--- config.mk ---
export PLATFORM = ihp-sg13g2
export DESIGN_NAME = avalon_st_rl_source_flat
export DESIGN_NICKNAME = d
export VERILOG_FILES = /design/src/rtl/avalon_st_rl_source_if.sv /design/src/rtl/avalon_st_rl_source.sv /design/src/flat_wrapper.sv
export SDC_FILE = /design/constraint.sdc
export NUM_CORES = 1
export LEC_CHECK = 0
export BUFFER_PORTS_ARGS = -buffer_cell sg13g2_buf_2
export CORE_AREA = 25 25 213 141
export DETAILED_ROUTE_END_ITERATION = 16
export DIE_AREA = 0 0 238 166
export PLACE_DENSITY = 0.8
export SKIP_LAST_GASP = 1
export SLEW_MARGIN = 20
export SYNTH_ARGS = -nofsm -noshare
export SYNTH_HDL_FRONTEND = slang
export SYNTH_SLANG_ARGS = --single-unit
export TNS_END_PERCENT = 1
--- constraint.sdc ---
create_clock -name clk -period 1.7 [get_ports clk]
set_clock_uncertainty 0.15 [all_clocks]
set_input_delay 0.51 -clock clk [delete_from_list [all_inputs] [get_ports clk]]
set_output_delay 0.51 -clock clk [all_outputs]
set_load 0.01 [all_outputs]
--- src/rtl/avalon_st_rl_source_if.sv ---
`default_nettype none
// +------------------------------------------------------------------------+
// | Module      : avalon_st_rl_source_if                                   |
// | Description : Handshake bundle for avalon_st_rl_source. The upstream   |
// |               side is readyLatency=0, the downstream side is           |
// |               readyLatency=READY_LATENCY.                              |
// | Revision    : 1.0 - initial release                                    |
// +------------------------------------------------------------------------+
interface avalon_st_rl_source_if #(
    parameter int DATA_WIDTH = 42
);
    // Upstream, readyLatency = 0
    logic                  in_valid;
    logic                  in_ready;
    logic [DATA_WIDTH-1:0] in_data;
    logic                  in_sop;
    logic                  in_eop;

    // Downstream, readyLatency = READY_LATENCY
    logic                  out_ready;
    logic                  out_valid;
    logic [DATA_WIDTH-1:0] out_data;
    logic                  out_sop;
    logic                  out_eop;

    // Adapter view: it is the ST source towards the downstream sink
    modport master (
        input  in_valid, in_data, in_sop, in_eop, out_ready,
        output in_ready, out_valid, out_data, out_sop, out_eop
    );

    // Environment view: upstream source plus downstream sink
    modport slave (
        output in_valid, in_data, in_sop, in_eop, out_ready,
        input  in_ready, out_valid, out_data, out_sop, out_eop
    );
endinterface
`default_nettype wire

--- src/rtl/avalon_st_rl_source.sv ---
`default_nettype none
// +------------------------------------------------------------------------+
// | Module      : avalon_st_rl_source                                      |
// | Description : Avalon-ST transmit-side timing adapter. Buffers beats    |
// |               from a readyLatency=0 source in a 2-entry store and      |
// |               launches them to a sink with readyLatency=READY_LATENCY, |
// |               only when ready was seen READY_LATENCY cycles earlier.   |
// |               Optional statistics / framing checker are built when the |
// |               macro AVST_RL_SRC_STATS_EN is defined; otherwise         |
// |               beat_count, pkt_count and proto_err are tied to 0.       |
// | Revision    : 1.0 - initial release                                    |
// +------------------------------------------------------------------------+
module avalon_st_rl_source #(
    parameter int DATA_WIDTH    = 42,
    parameter int READY_LATENCY = 2,   // legal range 1..4
    parameter int BUF_DEPTH     = 2,   // fixed; pointers below are 1 bit
    parameter int CNT_WIDTH     = 16
) (
    input  wire logic                 clk,
    input  wire logic                 reset,
    avalon_st_rl_source_if.master     st,
    output logic [CNT_WIDTH-1:0]      beat_count,
    output logic [CNT_WIDTH-1:0]      pkt_count,
    output logic                      proto_err
);

    localparam int         c_ENTRY_W = DATA_WIDTH + 2;
    localparam logic [1:0] c_FULL    = 2'(BUF_DEPTH);

    // Buffer storage: each entry is {sop, eop, data}
    logic [c_ENTRY_W-1:0] r_mem [BUF_DEPTH];
    logic [1:0]           r_count;
    logic                 r_wr_ptr;
    logic                 r_rd_ptr;
    logic [c_ENTRY_W-1:0] w_head;

    logic                 w_in_ready;
    logic                 w_push;
    logic                 w_credit;
    logic                 w_launch;

    logic                  r_out_valid;
    logic [DATA_WIDTH-1:0] r_out_data;
    logic                  r_out_sop;
    logic                  r_out_eop;

    assign w_in_ready = (r_count != c_FULL) && !reset;
    assign w_push     = st.in_valid && w_in_ready;
    assign w_head     = r_mem[r_rd_ptr];
    // A launch needs ready seen READY_LATENCY-1 cycles ago; registering it
    // makes out_valid appear exactly READY_LATENCY cycles after that ready.
    assign w_launch   = w_credit && (r_count != 2'd0);

    assign st.in_ready  = w_in_ready;
    assign st.out_valid = r_out_valid;
    assign st.out_data  = r_out_data;
    assign st.out_sop   = r_out_sop;
    assign st.out_eop   = r_out_eop;

    // Ready history. The oldest stage rh[READY_LATENCY] is never consulted,
    // so only stages 1..READY_LATENCY-1 are built.
    generate
        if (READY_LATENCY == 1) begin : g_rl_direct
            assign w_credit = st.out_ready;
        end else if (READY_LATENCY == 2) begin : g_rl_two
            logic r_rh;
            // Remember last cycle's downstream ready
            always_ff @(posedge clk) begin
                if (reset) r_rh <= 1'b0;
                else       r_rh <= st.out_ready;
            end
            assign w_credit = r_rh;
        end else begin : g_rl_deep
            logic [READY_LATENCY-2:0] r_rh;
            // Shift downstream ready through the history, newest in bit 0
            always_ff @(posedge clk) begin
                if (reset) r_rh <= '0;
                else       r_rh <= {r_rh[READY_LATENCY-3:0], st.out_ready};
            end
            assign w_credit = r_rh[READY_LATENCY-2];
        end
    endgenerate

    // Write an accepted beat at the write pointer (storage needs no reset)
    always_ff @(posedge clk) begin
        if (w_push) r_mem[r_wr_ptr] <= {st.in_sop, st.in_eop, st.in_data};
    end

    // Occupancy and pointers; a push and a pop in the same cycle cancel out
    always_ff @(posedge clk) begin
        if (reset) begin
            r_count  <= 2'd0;
            r_wr_ptr <= 1'b0;
            r_rd_ptr <= 1'b0;
        end else begin
            if (w_push)   r_wr_ptr <= ~r_wr_ptr;
            if (w_launch) r_rd_ptr <= ~r_rd_ptr;
            r_count <= r_count + 2'(w_push) - 2'(w_launch);
        end
    end

    // Registered downstream beat; payload holds when nothing is launched
    always_ff @(posedge clk) begin
        if (reset) begin
            r_out_valid <= 1'b0;
            r_out_data  <= '0;
            r_out_sop   <= 1'b0;
            r_out_eop   <= 1'b0;
        end else begin
            r_out_valid <= w_launch;
            if (w_launch) {r_out_sop, r_out_eop, r_out_data} <= w_head;
        end
    end

`ifdef AVST_RL_SRC_STATS_EN
    localparam logic [0:0] ST_IDLE   = 1'b0;
    localparam logic [0:0] ST_IN_PKT = 1'b1;

    logic [0:0]           r_state;
    logic [0:0]           w_state_nxt;
    logic                 w_frame_err;
    logic [CNT_WIDTH-1:0] r_beat_count;
    logic [CNT_WIDTH-1:0] r_pkt_count;
    logic                 r_proto_err;

    // Framing state advances only on an upstream accept
    always_ff @(posedge clk) begin
        if (reset)       r_state <= ST_IDLE;
        else if (w_push) r_state <= w_state_nxt;
    end

    // Framing rules; errors are only flagged, beats pass through unchanged
    always_comb begin
        w_state_nxt = r_state;
        w_frame_err = 1'b0;
        case (r_state)
            ST_IDLE: begin
                if (st.in_sop) w_state_nxt = st.in_eop ? ST_IDLE : ST_IN_PKT;
                else           w_frame_err = 1'b1;
            end
            ST_IN_PKT: begin
                if (st.in_sop) begin
                    w_frame_err = 1'b1;
                    w_state_nxt = st.in_eop ? ST_IDLE : ST_IN_PKT;
                end else if (st.in_eop) begin
                    w_state_nxt = ST_IDLE;
                end
            end
            default: w_state_nxt = ST_IDLE;
        endcase
    end

    // Launch statistics (wrapping) and sticky framing error
    always_ff @(posedge clk) begin
        if (reset) begin
            r_beat_count <= '0;
            r_pkt_count  <= '0;
            r_proto_err  <= 1'b0;
        end else begin
            if (w_launch) r_beat_count <= r_beat_count + CNT_WIDTH'(1);
            if (w_launch && w_head[DATA_WIDTH]) r_pkt_count <= r_pkt_count + CNT_WIDTH'(1);
            if (w_push && w_frame_err) r_proto_err <= 1'b1;
        end
    end

    assign beat_count = r_beat_count;
    assign pkt_count  = r_pkt_count;
    assign proto_err  = r_proto_err;
`else
    assign beat_count = '0;
    assign pkt_count  = '0;
    assign proto_err  = 1'b0;
`endif

endmodule
`default_nettype wire

--- src/flat_wrapper.sv ---
// flat-port wrapper written by rule: the top's interface ports become plain ports
module avalon_st_rl_source_flat 
#(
    parameter int DATA_WIDTH    = 42,
    parameter int READY_LATENCY = 2,                      
    parameter int BUF_DEPTH     = 2,                                     
    parameter int CNT_WIDTH     = 16
)
  (clk, reset, beat_count, pkt_count, proto_err, st_in_valid, st_in_data, st_in_sop, st_in_eop, st_out_ready, st_in_ready, st_out_valid, st_out_data, st_out_sop, st_out_eop);
  avalon_st_rl_source_if #(.DATA_WIDTH(DATA_WIDTH)) st_i ();
  input  wire logic clk;
  input  wire logic reset;
  output logic [CNT_WIDTH-1:0] beat_count;
  output logic [CNT_WIDTH-1:0] pkt_count;
  output logic proto_err;
  input wire logic [$bits(st_i.in_valid)-1:0] st_in_valid;
  input wire logic [$bits(st_i.in_data)-1:0] st_in_data;
  input wire logic [$bits(st_i.in_sop)-1:0] st_in_sop;
  input wire logic [$bits(st_i.in_eop)-1:0] st_in_eop;
  input wire logic [$bits(st_i.out_ready)-1:0] st_out_ready;
  output wire logic [$bits(st_i.in_ready)-1:0] st_in_ready;
  output wire logic [$bits(st_i.out_valid)-1:0] st_out_valid;
  output wire logic [$bits(st_i.out_data)-1:0] st_out_data;
  output wire logic [$bits(st_i.out_sop)-1:0] st_out_sop;
  output wire logic [$bits(st_i.out_eop)-1:0] st_out_eop;
  assign st_i.in_valid = st_in_valid;
  assign st_i.in_data = st_in_data;
  assign st_i.in_sop = st_in_sop;
  assign st_i.in_eop = st_in_eop;
  assign st_i.out_ready = st_out_ready;
  assign st_in_ready = st_i.in_ready;
  assign st_out_valid = st_i.out_valid;
  assign st_out_data = st_i.out_data;
  assign st_out_sop = st_i.out_sop;
  assign st_out_eop = st_i.out_eop;
  avalon_st_rl_source #(.DATA_WIDTH(DATA_WIDTH), .READY_LATENCY(READY_LATENCY), .BUF_DEPTH(BUF_DEPTH), .CNT_WIDTH(CNT_WIDTH)) u_core (.clk(clk), .reset(reset), .st(st_i), .beat_count(beat_count), .pkt_count(pkt_count), .proto_err(proto_err));
endmodule
--- ihp-sg13g2_excerpts/config.mk ---
# Excerpt of ihp-sg13g2/config.mk
# The design's config.mk overrides what is set with ?=.
export DONT_USE_CELLS += \
sg13g2_lgcp_1 \
sg13g2_sighold \
sg13g2_slgcp_1 \
sg13g2_dfrbp_2
export IO_PLACER_V ?= Metal2
export IO_PLACER_H ?= Metal3
export CORE_MARGIN ?= 17.5
export PLACE_DENSITY ?= 0.65
export MIN_ROUTING_LAYER    ?= Metal2
export MAX_ROUTING_LAYER    ?= Metal5
--- ihp-sg13g2_excerpts/tech.lef ---
# Excerpt of ihp-sg13g2/lef/sg13g2_tech.lef
LAYER Metal1
  TYPE ROUTING ;
  DIRECTION HORIZONTAL ;
  PITCH 0.42 ;
  WIDTH 0.16 ;
END Metal1
LAYER Metal2
  TYPE ROUTING ;
  DIRECTION VERTICAL ;
  PITCH 0.48 ;
  WIDTH 0.20 ;
END Metal2
LAYER Metal3
  TYPE ROUTING ;
  DIRECTION HORIZONTAL ;
  PITCH 0.42 ;
  WIDTH 0.20 ;
END Metal3
LAYER Metal4
  TYPE ROUTING ;
  DIRECTION VERTICAL ;
  PITCH 0.48 ;
  WIDTH 0.20 ;
END Metal4
LAYER Metal5
  TYPE ROUTING ;
  DIRECTION HORIZONTAL ;
  PITCH 0.42 ;
  WIDTH 0.20 ;
END Metal5
# Excerpt of ihp-sg13g2/lef/sg13g2_stdcell.lef
SITE CoreSite
  CLASS CORE ;
  SIZE 0.48 BY 3.78 ;
END CoreSite
--- ihp-sg13g2_excerpts/setRC.tcl ---
# Excerpt of ihp-sg13g2/setRC.tcl
# Resistance in kohm and capacitance in pF, per um of wire. Final timing uses extracted values instead.
set_layer_rc -layer Metal2 -resistance 2.53519E-03 -capacitance 1.69121E-04
set_layer_rc -layer Metal3 -resistance 1.54329E-03 -capacitance 1.82832E-04
set_layer_rc -layer Metal4 -resistance 6.31424E-04 -capacitance 1.66454E-04
set_layer_rc -layer Metal5 -resistance 6.84051E-04 -capacitance 8.57431E-05
set_wire_rc -signal -resistance 2.07259E-03 -capacitance 1.73072E-04
set_wire_rc -clock -resistance 2.48603E-03 -capacitance 1.44812E-04
--- ihp-sg13g2_excerpts/cells.lib ---
/* Parts of the Liberty data used for synthesis and timing (excerpt, values as in the source).
   Cells: for some kinds of gate, the type with the most instances after synthesis of run 1. It also
   covers part of the worst setup path after synthesis of run 1. Delay tables are given for some
   arcs of that path, cut to the rows and columns near its slews and loads. Further tables are
   examples, with their first few index points only. Everything else is left out. */
/* ihp-sg13g2/lib/sg13g2_stdcell_typ_1p20V_25C.lib */
library (sg13g2_stdcell_typ_1p20V_25C) {
  delay_model : table_lookup;
  capacitive_load_unit (1,pf);
  leakage_power_unit : "1pW";
  time_unit : "1ns";
  voltage_unit : "1V";
  nom_temperature : 25;
  nom_voltage : 1.2;
  operating_conditions (sg13g2_stdcell_typ_1p20V_25C) {
    process : 1;
    temperature : 25;
    voltage : 1.2;
  }
  lu_table_template (TIMING_DELAY_7x7ds1) {
    variable_1 : input_net_transition;
    variable_2 : total_output_net_capacitance;
  }
  power_lut_template (passive_POWER_7x1ds1) {
    variable_1 : input_transition_time;
  }
  cell (sg13g2_buf_1) {
    area : 7.2576;
    pin (X) {
      direction : "output";
      function : "A";
      timing () {
        related_pin : "A";
        timing_sense : positive_unate;
        timing_type : combinational;
        cell_fall (TIMING_DELAY_7x7ds1) {
          index_1 ("0.0186, 0.0966");
          index_2 ("0.001, 0.0234, 0.039, 0.0648");
          values ( \
            "0.0526983, 0.107891, 0.142774, 0.200168", \
            "0.0854813, 0.142136, 0.177085, 0.234525" \
          );
        }
      }
    }
    pin (A) {
      direction : "input";
      capacitance : 0.00226339;
      rise_capacitance : 0.00229273;
      fall_capacitance : 0.00223405;
    }
  }
  cell (sg13g2_buf_16) {
    area : 45.36;
    pin (X) {
      direction : "output";
      function : "A";
      timing () {
        related_pin : "A";
        timing_sense : positive_unate;
        timing_type : combinational;
        cell_fall (TIMING_DELAY_7x7ds1) {
          index_1 ("0.0186, 0.0966");
          index_2 ("0.001, 0.3744, 0.624");
          values ( \
            "0.0631229, 0.12956, 0.165312", \
            "0.100157, 0.167888, 0.203552" \
          );
        }
      }
    }
    pin (A) {
      direction : "input";
      capacitance : 0.0170499;
      rise_capacitance : 0.0173358;
      fall_capacitance : 0.016764;
    }
  }
  cell (sg13g2_dfrbpq_1) {
    area : 48.9888;
    cell_leakage_power : 510.516;
    pin (Q) {
      direction : "output";
      function : "IQ";
    }
    pin (CLK) {
      direction : "input";
      capacitance : 0.00276968;
      rise_capacitance : 0.00296935;
      fall_capacitance : 0.00253673;
      internal_power () {
        rise_power (passive_POWER_7x1ds1) {
          index_1 ("0.0186, 0.0966");
          values ( \
            "0.0110468, 0.0106605" \
          );
        }
      }
    }
    pin (D) {
      direction : "input";
      capacitance : 0.00141962;
      rise_capacitance : 0.00140953;
      fall_capacitance : 0.00142972;
    }
    pin (RESET_B) {
      direction : "input";
      capacitance : 0.00508666;
      rise_capacitance : 0.00509659;
      fall_capacitance : 0.00507838;
    }
    ff (IQ,IQN) {
      clear : "RESET_B'";
      clocked_on : "CLK";
      next_state : "D";
    }
  }
  cell (sg13g2_mux2_1) {
    area : 18.144;
    cell_leakage_power : 246.339;
    pin (X) {
      direction : "output";
      function : "(!S*A0)+(S*A1)";
    }
    pin (A0) {
      direction : "input";
      capacitance : 0.00278055;
      rise_capacitance : 0.00282301;
      fall_capacitance : 0.00273808;
    }
    pin (A1) {
      direction : "input";
      capacitance : 0.00288461;
      rise_capacitance : 0.0029269;
      fall_capacitance : 0.00284232;
    }
    pin (S) {
      direction : "input";
      capacitance : 0.00505031;
      rise_capacitance : 0.00509659;
      fall_capacitance : 0.00500403;
    }
  }
  cell (sg13g2_nor2_1) {
    area : 7.2576;
    cell_leakage_power : 82.9235;
    pin (Y) {
      direction : "output";
      function : "!(A+B)";
      timing () {
        related_pin : "A";
        timing_sense : negative_unate;
        timing_type : combinational;
        cell_rise (TIMING_DELAY_7x7ds1) {
          index_1 ("0.0966, 0.174, 0.3294");
          index_2 ("0.001, 0.0234");
          values ( \
            "0.0656106, 0.20404", \
            "0.078468, 0.231196", \
            "0.0942048, 0.278964" \
          );
        }
      }
    }
    pin (A) {
      direction : "input";
      capacitance : 0.00304068;
      rise_capacitance : 0.00301218;
      fall_capacitance : 0.00306918;
    }
    pin (B) {
      direction : "input";
      capacitance : 0.00291906;
      rise_capacitance : 0.00299277;
      fall_capacitance : 0.00284534;
    }
  }
}
Use of the excerpt's cells after synthesis of run 1
{ "synth_cell_usage": {"columns": ["lib_cell", "n", "area_um2"], "rows": [
  ["dfrbpq_1", 138, 6760.5],
  ["mux2_1", 133, 2413.2],
  ["nor2_1", 48, 348.4],
  ["buf_1", 38, 275.8],
  ["buf_16", 5, 226.8],
  ["other types (18)", 134, 1393.5],
  ["all cells", 496, 11418.0]
]} }

Slew, load and delay along the worst setup path after synthesis of run 1
Ideal clock, no wire load.
{ "synth_path_start": {"path_kind": "input port to output port", "input_arrival_ns": 0.5100} }
{ "synth_arcs": {"columns": ["lib_cell", "pins", "edges", "input_transition_ns", "load_pF", "arc_delay_ns", "out_arrival_ns"], "rows": [
  ["buf_16", "A -> X", "fall -> fall", 0.0000, 0.0220, 0.0580, 0.5680],
  ["buf_1", "A -> X", "fall -> fall", 0.0195, 0.0296, 0.1222, 0.6902],
  ["nor2_1", "A -> Y", "fall -> rise", 0.0984, 0.0100, 0.1217, 0.8119]
]} }
{ "synth_capture": {"arrival_time_ns": 0.8119, "t_required_ns": 1.0400, "setup_slack_ns": 0.2281} }

==> run_results.csv, run 1 <==
group,metric,value,unit
status,status,"finished, violations left",
status,violations,"fanout limit",
timing,report.final.hold_viol_count,0,
cells_and_area,seq_area,6760,um^2
power,netSwitchingFraction,0.168,
synth,ys.flop_type,"dfrbpq_1",
cells_and_area,final_cell_mix,"dfrbpq_1, tiehi, mux2_1, buf_2, nor2_1",
critical_path,critical_path_class,"reg2out",
clock_tree,insertion_delay,0.36,ns
synth,synth_area_leaders,"dfrbpq_1, mux2_1, nor2b_1",
global_routing,top_usage_layer,"Metal2",
critical_path,startpoint_type,"register",
cells_and_area,nets,841,
synth,synth_area,11400,um^2
floorplan,core,21200,um^2
placed_design,detailed_place_hpwl,16200,um
critical_path,slowest_stage,"dfrbpq_1",
power,clock_power_share,0.388,
floorplan,start_util,0.538,
critical_path,reg2reg_from,"u_core.r_count[0]",
floorplan,num_rows,30,
synth,synth-seq-area-share,0.592,
global_routing,grt_overflow_total,0,
floorplan,dieArea,39500,um^2
synth,ys_ff_latch,138,
hold_path,hold_class,"reg2reg",
critical_path,slowest_delay,0.25,ns
global_routing,grt.metal3_usage,0.107,
power,leakagePower,528,nW
timing,tns,0,ns
critical_path,cp.buffers_inverters,1,
timing,rsz0062_at_grt,"no",
hold_path,min_from,"u_core.st.out_data[6]",
detailed_routing,drt-total-wl,20700,um
timing,drv_fanout,1,
cells_and_area,syn_to_final_growth,28.1,%
clock_tree,cts.hold.buffers_added,0,
timing,worst_slew_pin_slew,0.263,ns
timing,min_period,1.59,ns
timing,slew_violations,0,
critical_path,rr_worst_depth,6,
critical_path,r2r_slack,0.29,ns
detailed_routing,drtPass1Iterations,4,
power,power_frac_seq,0.527,
cells_and_area,fillerInstances,928,
synth,synthDistinctLibCells,23,
floorplan,taps,0,
global_routing,use_metal2,0.179,
power,p_int,0.00850,W
cells_and_area,multi_input_area,3790,um^2
clock_tree,htreeDepth,5,
global_routing,grt_pass1_vias,4429,
power,p_per_area,698,nW/um^2
timing,maxSlewHeadroom,0.895,
detailed_routing,drtIter0Drc,174,
clock_tree,cts_tree,"done",
critical_path,crit_path_end_kind,"output pin",
critical_path,critPathRequiredTime,1.04,ns
floorplan,io_pins,127,
floorplan,die_h,166,um
detailed_routing,dr_total_vias,4035,
global_routing,grt_use_total,0.0697,
clock_tree,cts_sinks,138,
cells_and_area,fin_util,0.689,
synth,synth_cells,496,
global_routing,gr-usage-metal4,0.00130,
power,p_comb_frac,0.084,
placed_design,portBuffers,93,
synth,yosysWarnings,1,
timing,setup_viol,0,
power,peakVddDrop,12.9,mV
critical_path,cp_max_fo,6,
synth,synth_top_area_share,0.592,
global_routing,grt_max_degree,17,
clock_tree,clockRootBuffer,"buf_8",
floorplan,die_w,238,um
synth,synth_top_area_cell,"dfrbpq_1",
detailed_routing,drc_errors,0,
global_routing,antenna_found_initial,0,
detailed_routing,vias_per_cell,5.04,
cells_and_area,antenna_cells,0,
global_routing,grt_pass1_wl,32000,um
hold_path,holdPathEnd,"u_core.st.out_data[6]",
power,p_sw,0.00171,W
critical_path,timing.rr.end,"u_core.st.out_data[20]",
timing,post-route-period-util,0.938,
synth,avgSynthCellArea,23.0,um^2
critical_path,worstPathCellList,"nor2b_2 > nor2_1 > buf_2",
cells_and_area,layout-drive-gt1-share,0.205,
clock_tree,cts.reportedPaths.clkPinSlew,0.03,ns
hold_path,min_delay_path_depth,2,
detailed_routing,wl_per_cell,25.8,um
critical_path,critPathTopFamily,"flip-flops",
clock_tree,numCtsBuffers,49,
critical_path,worst_ep_arrival_time,0.93,ns
timing,fmax,627,MHz
flow_run,cap_violations,0,
detailed_routing,postRouteAntennaNets,0,
placed_design,place.gp.congestion,0.500,
clock_tree,ctsLongestPathBuffers,3,
## sequential cells by signal (all words and copies together) (netlist names)
| signal | cells |
|---|---|
| u_core.g_rl_two.r_rh | 1 |
| u_core.r_count | 2 |
| u_core.r_mem | 88 |
| u_core.r_rd_ptr | 1 |
| u_core.r_wr_ptr | 1 |
| u_core.st.out_data | 42 |
| u_core.st.out_eop | 1 |
| u_core.st.out_sop | 1 |
| u_core.st.out_valid | 1 |
## layer usage
layer,wire length [um],vias to the layer above
Metal4,336,0
Metal5,0,-
Metal1,-,2194
Metal2,11800,1789
Metal3,8560,52
## power by group through the flow
stage / Sequential, W / Combinational [W] / Clock, W
final: 0.00539 / 0.000863 / 0.00397
after CTS: 0.00539 / 0.000859 / 0.00399
after global routing: 0.00544 / 0.000952 / 0.00416
after detailed placement: 0.00542 / 0.000845 / 0
after global placement: 0.00539 / 0.000821 / 0
after floorplan: 0.00535 / 0.000685 / 0
## cell type report
| class | instances | area share |
|---|---|---|
| timing repair buffer | 143 | 0.0878 |
| clock buffer | 49 | 0.103 |
| tie | 171 | 0.0848 |
| clock inverter | 10 | 0.00372 |
| multi-input combinational | 290 | 0.259 |
| sequential | 138 | 0.462 |
## cell families after synthesis
logic type,after synthesis,share of synthesized area
other cells,2,0.00127
simple gates,149,0.113
compound gates,7,0.00588
flops,138,0.592
mux,133,0.211
buf+inv,66,0.0753
xor+xnor,1,0.00127
## how the worst max path moves through the flow
stage | to | start | cells past startpoint | slack (ns)
2_1_floorplan | st_in_ready | reset | 3 | 0.23
3_3_place_gp | u_core.r_mem[0][40] | reset | 6 | 0.14
3_5_place_dp | u_core.r_mem[0][5] | reset | 6 | 0.04
4_1_cts | st_in_ready | u_core.r_count[1] | 3 | 0.04
5_1_grt | st_in_ready | u_core.r_count[1] | 3 | 0.03
6_report | st_in_ready | u_core.r_count[1] | 3 | 0.11
## stage by stage
stage,setup slack (ns),total power (W),area [um^2],hold WS (ns),std cells
6_report,0.106,0.0102,14600,0.151,801
5_1_grt,0.0332,0.0106,14600,0.145,801
4_1_cts,0.0366,0.0102,14600,0.153,799
3_5_place_dp,0.0448,0.00627,13100,0.148,740
3_3_place_gp,0.136,0.00621,13100,0.143,740
2_1_floorplan,0.228,0.00603,12600,0.149,665
## tightest hold or removal path: cells and delay by family (launching register included)
family / cells / cell delay [ns]
DFF: 1 / 0.17
and+or+nand+nor: 2 / 0.09
## synthesized netlist by cell type, drive strengths merged (2+ instances only)
cell / count
a21oi: 4
nor2b: 47
mux2: 133
nor3: 45
nand3: 2
nand3b: 2
nor2: 48
nand2b: 4
o21ai: 2
buf: 66
dfrbpq: 138
## timing repair
action	4_1_cts	5_1_grt
endpoints found under the setup margin	1	1
resized for setup	1	0
gates cloned	0	0
setup buffers	0	2
Power figures use the tool's default switching activity.
==> run 2: changes to the inputs <==
--- a/config.mk
+++ b/config.mk
@@ -6,10 +6,10 @@
 export NUM_CORES = 1
 export LEC_CHECK = 0
 export BUFFER_PORTS_ARGS = -buffer_cell sg13g2_buf_2
-export CORE_AREA = 25 25 213 141
+export CORE_AREA = 25 25 164 195
 export DETAILED_ROUTE_END_ITERATION = 16
-export DIE_AREA = 0 0 238 166
-export PLACE_DENSITY = 0.8
+export DIE_AREA = 0 0 189 220
+export PLACE_DENSITY = 0.77
 export SKIP_LAST_GASP = 1
 export SLEW_MARGIN = 20
 export SYNTH_ARGS = -nofsm -noshare
==> constraint.sdc (replaced) <==
create_clock -name clk -period 1.29 [get_ports clk]
set_clock_uncertainty 0.15 [all_clocks]
set_input_delay 0.387 -clock clk [delete_from_list [all_inputs] [get_ports clk]]
set_output_delay 0.387 -clock clk [all_outputs]
set_load 0.01 [all_outputs]
==> run_results.csv, run 2 (synthesized netlist as in run 1, its figures left out) <==
group,metric,value,unit
status,status,"finished, violations left",
status,violations,"fanout limit, setup timing",
detailed_routing,drtPass1Iterations,4,
power,peakVddDrop,20.1,mV
timing,rsz0062_at_grt,"yes",
timing,maxSlewHeadroom,0.921,
critical_path,crit_path_end_kind,"output pin",
timing,drv_fanout,1,
hold_path,holdPathEnd,"u_core.g_rl_two.r_rh",
detailed_routing,drt-total-wl,21400,um
detailed_routing,wl_per_cell,26.2,um
cells_and_area,final_common_cell,"tiehi",
critical_path,critical_path_class,"reg2out",
floorplan,die_h,220,um
critical_path,rr_worst_depth,7,
cells_and_area,largest-register,"u_core.r_mem",
floorplan,dieArea,41600,um^2
critical_path,timing.rr.end,"u_core.st.out_data[16]",
timing,min_period,1.34,ns
clock_tree,htreeDepth,5,
detailed_routing,postRouteAntennaNets,0,
floorplan,taps,0,
detailed_routing,vias_per_cell,5.04,
timing,setup_viol,2,
floorplan,num_rows,44,
critical_path,crit_path_start,"u_core.r_count[1]",
global_routing,antenna_found_initial,0,
power,leakagePower,616,nW
clock_tree,ctsLongestPathBuffers,3,
critical_path,worst_ep_arrival_time,0.80,ns
timing,setup_slack,-0.0508,ns
cells_and_area,final_cell_mix,"tiehi, dfrbpq_1, mux2_1, buf_2",
placed_design,detailed_place_hpwl,16800,um
floorplan,start_util,0.497,
detailed_routing,drtIter0Drc,140,
cells_and_area,fillerInstances,1084,
critical_path,r2r_slack,-0.03,ns
clock_tree,cts_sinks,138,
critical_path,cp_max_fo,2,
floorplan,die_w,189,um
flow_run,cap_violations,0,
timing,post-route-period-util,1.04,
power,p_total,0.0135,W
floorplan,core,23000,um^2
cells_and_area,antenna_cells,0,
placed_design,portBuffers,93,
critical_path,startpoint_type,"register",
detailed_routing,drc_errors,0,
timing,report.final.hold_viol_count,0,
global_routing,grt_use_total,0.0696,
cells_and_area,nets,857,
cells_and_area,layout-drive-gt1-share,0.223,
global_routing,grt_overflow_total,0,
timing,slew_violations,0,
clock_tree,insertion_delay,0.36,ns
cells_and_area,largest_reg_flops,88,
critical_path,reg2reg_from,"u_core.r_count[1]",
placed_design,dp_slack,-0.129,ns
hold_path,min_from,"st_out_ready",
clock_tree,numCtsBuffers,49,
cells_and_area,syn_to_final_growth,31.5,%
clock_tree,cts_tree,"done",
power,p_per_area,899,nW/um^2
global_routing,grt_max_degree,17,
clock_tree,clockRootBuffer,"buf_8",
timing,fmax,746,MHz
global_routing,grt_pass1_vias,4590,
critical_path,critPathRequiredTime,0.75,ns
hold_path,min_delay_path_depth,2,
global_routing,grt_pass1_wl,32800,um
clock_tree,cts.reportedPaths.clkPinSlew,0.03,ns
detailed_routing,dr_total_vias,4121,
floorplan,io_pins,127,
timing,worst_slew_pin_slew,0.198,ns
hold_path,hold_class,"in2reg",
placed_design,place.gp.congestion,0.594,
run 2: cell types whose count changed in the layout (fill, tap and decap cells not counted), sizes merged:
cell / delta
buf: +16
run 2: power by group:
part           internal, W  switching, W
logic             0.000741      0.000454
registers          0.00682      0.000276
clock network      0.00369       0.00151
run 2: area by class of cell:
cell class,count,area [um^2],area share
multi-input combinational,290,3790,0.252
sequential,138,6760,0.451
timing repair buffer,159,1660,0.111
clock buffer,49,1500,0.100
tie,171,1240,0.0827
clock inverter,10,54.4,0.00363
run 2: per-stage QoR:
stage	TNS [ns]	hold WS, ns	util	cell area, um^2	instances
after global routing	-1.78	0.0225	0.653	15000	817
after detailed placement	-10.27	0.145	0.584	13400	755
after CTS	-0.0663	0.0241	0.653	15000	817
final	-0.0780	0.0392	0.653	15000	817
after floorplan	0	0.149	-	12600	665
after global placement	-5.38	0.142	0.584	13400	755
run 2: per-layer routing:
layer | track usage | wire length [um] | vias to the layer above | part of all wire
Metal5 | 0 | 0 | - | 0
Metal4 | 0.000215 | 244 | 0 | 0.011
Metal3 | 0.103 | 8810 | 48 | 0.41
Metal2 | 0.185 | 12300 | 1837 | 0.58
Metal1 | - | - | 2236 | -
run 2: worst max path at each step:
stage	endpoint	cells after the start
after CTS	st_in_ready	3
final	st_in_ready	3
after global placement	u_core.st.out_data[38]	5
after detailed placement	u_core.st.out_data[38]	5
after global routing	st_in_ready	3
after floorplan	u_core.r_mem[0][10]	6
run 2: what timing repair did:
action,in CTS,in global routing
pin swaps,0,0
hold buffers,0,0
resized for setup,4,0
setup buffers,3,0
endpoints found under the setup margin,1,59
run 2: worst max-delay path, cell delays in order (launching register included):
cell	delay, ns
dfrbpq_2	0.18
nor2b_2	0.12
nor2_2	0.05
buf_2	0.09
==> run 3: changes to the inputs <==
--- a/config.mk
+++ b/config.mk
@@ -15,4 +15,4 @@
 export SYNTH_ARGS = -nofsm -noshare
 export SYNTH_HDL_FRONTEND = slang
 export SYNTH_SLANG_ARGS = --single-unit
-export TNS_END_PERCENT = 1
+export TNS_END_PERCENT = 30
==> run_results.csv, run 3 (synthesized netlist as in run 1, its figures left out) <==
group,metric,value,unit
timing,hold_slack,0.0393,ns
timing,min_period,1.34,ns
placed_design,portBuffers,93,
floorplan,die_h,220,um
global_routing,antenna_found_initial,0,
timing,worst_slew_pin_slew,0.198,ns
timing,rsz0062_at_grt,"yes",
cells_and_area,largest-register,"u_core.r_mem",
clock_tree,cts_tree,"done",
floorplan,dieArea,41600,um^2
critical_path,cp_max_fo,2,
clock_tree,cts.reportedPaths.clkPinSlew,0.03,ns
power,p_sw,0.00224,W
detailed_routing,drc_errors,0,
cells_and_area,fin_util,0.655,
power,netSwitchingFraction,0.166,
placed_design,detailed_place_hpwl,16800,um
status,status,"finished, violations left",
status,violations,"fanout limit, setup timing",
clock_tree,ctsLongestPathBuffers,3,
cells_and_area,nets,858,
detailed_routing,vias_per_cell,5.02,
timing,maxSlewHeadroom,0.921,
power,p_comb_frac,0.089,
global_routing,top_usage_layer,"Metal2",
timing,report.final.hold_viol_count,0,
global_routing,grt_pass1_vias,4590,
timing,slew_violations,0,
power,clock_power_share,0.385,
detailed_routing,drtPass1Iterations,4,
critical_path,crit_path_end_kind,"output pin",
cells_and_area,final_common_cell,"tiehi",
clock_tree,htreeDepth,5,
timing,fmax,745,MHz
critical_path,worst_ep_arrival_time,0.80,ns
floorplan,core,23000,um^2
power,leakagePower,615,nW
detailed_routing,dr_total_vias,4108,
clock_tree,cts_sinks,138,
cells_and_area,layout-drive-gt1-share,0.231,
power,power_frac_seq,0.526,
global_routing,grt.metal3_usage,0.103,
flow_run,cap_violations,0,
hold_path,hold_class,"in2reg",
global_routing,use_metal2,0.185,
global_routing,grt_use_total,0.0696,
timing,drv_fanout,1,
floorplan,io_pins,127,
global_routing,gr-usage-metal4,0.000215,
timing,setup_viol,1,
critical_path,rr_worst_depth,8,
cells_and_area,largest_reg_flops,88,
cells_and_area,antenna_cells,0,
cells_and_area,final_cell_mix,"tiehi, dfrbpq_1, mux2_1, buf_2, buf_8",
timing,post-route-period-util,1.04,
timing,setup_slack,-0.0517,ns
floorplan,taps,0,
clock_tree,clockRootBuffer,"buf_8",
cells_and_area,syn_to_final_growth,31.9,%
global_routing,grt_overflow_total,0,
detailed_routing,drt-total-wl,21400,um
hold_path,min_delay_path_depth,2,
power,p_int,0.0113,W
critical_path,critical_path_class,"reg2out",
global_routing,grt_max_degree,17,
detailed_routing,wl_per_cell,26.1,um
critical_path,startpoint_type,"register",
global_routing,grt_pass1_wl,32800,um
power,peakVddDrop,16.5,mV
clock_tree,numCtsBuffers,49,
critical_path,critPathRequiredTime,0.75,ns
placed_design,place.gp.congestion,0.594,
power,p_per_area,896,nW/um^2
floorplan,num_rows,44,
floorplan,start_util,0.497,
clock_tree,insertion_delay,0.36,ns
detailed_routing,drtIter0Drc,133,
floorplan,die_w,189,um
detailed_routing,postRouteAntennaNets,0,
==> run 3: metrics by stage <==
| step | area [um^2] | setup TNS (ns) | std cells | power, W | setup WS (ns) |
|---|---|---|---|---|---|
| finish | 15100 | -0.0517 | 818 | 0.0135 | -0.0517 |
| global route | 15100 | -0.579 | 818 | 0.0139 | -0.119 |
| CTS | 15000 | -0.0663 | 817 | 0.0135 | -0.0538 |
| detailed placement | 13400 | -10.27 | 755 | 0.00831 | -0.129 |
| global placement | 13400 | -5.38 | 755 | 0.00822 | -0.0944 |
| floorplan | 12600 | 0 | 665 | 0.00795 | 0.0312 |
==> run 3: what timing repair did <==
action                                  4_1_cts  5_1_grt
resized for setup                             4        8
endpoints found under the setup margin        1       59
hold buffers                                  0        0
setup buffers                                 3        1
==> run 3: layout make-up <==
class	count	area [um^2]
timing repair buffer	160	1690
fill	1080	7930
clock buffer	49	1500
clock inverter	10	54.4
multi-input combinational	290	3800
sequential	138	6760
tie	171	1240
==> run 3: worst paths after layout <==
kind,from,endpoint,slack [ns]
worst max-delay path,u_core.r_count[1],st_in_ready,-0.05
worst min-delay path,st_out_ready,u_core.g_rl_two.r_rh,0.04
worst max register to register,u_core.r_count[1],u_core.st.out_data[23],0.01
worst min register to register,u_core.st.out_data[5],u_core.st.out_data[5],0.15
==> run 3: power groups by stage <==
stage | Combinational, W | Sequential [W] | Clock (W)
after floorplan | 0.000902 | 0.00705 | 0
after global placement | 0.00113 | 0.00710 | 0
after detailed placement | 0.00117 | 0.00714 | 0
after CTS | 0.00119 | 0.00710 | 0.00525
after global routing | 0.00131 | 0.00715 | 0.00545
final | 0.00120 | 0.00710 | 0.00520
==> run 3: routing by layer <==
layer | wire (um) | vias to the layer above | share of wire
Metal1 | - | 2238 | -
Metal4 | 229 | 2 | 0.011
Metal3 | 8750 | 51 | 0.41
Metal2 | 12400 | 1817 | 0.58
Metal5 | 14 | - | 0.00065
==> run 3: critical path, cell delays in order (launching register included) <==
cell      delay [ns]
dfrbpq_2        0.18
nor2b_2         0.12
nor2_2          0.05
buf_2           0.09
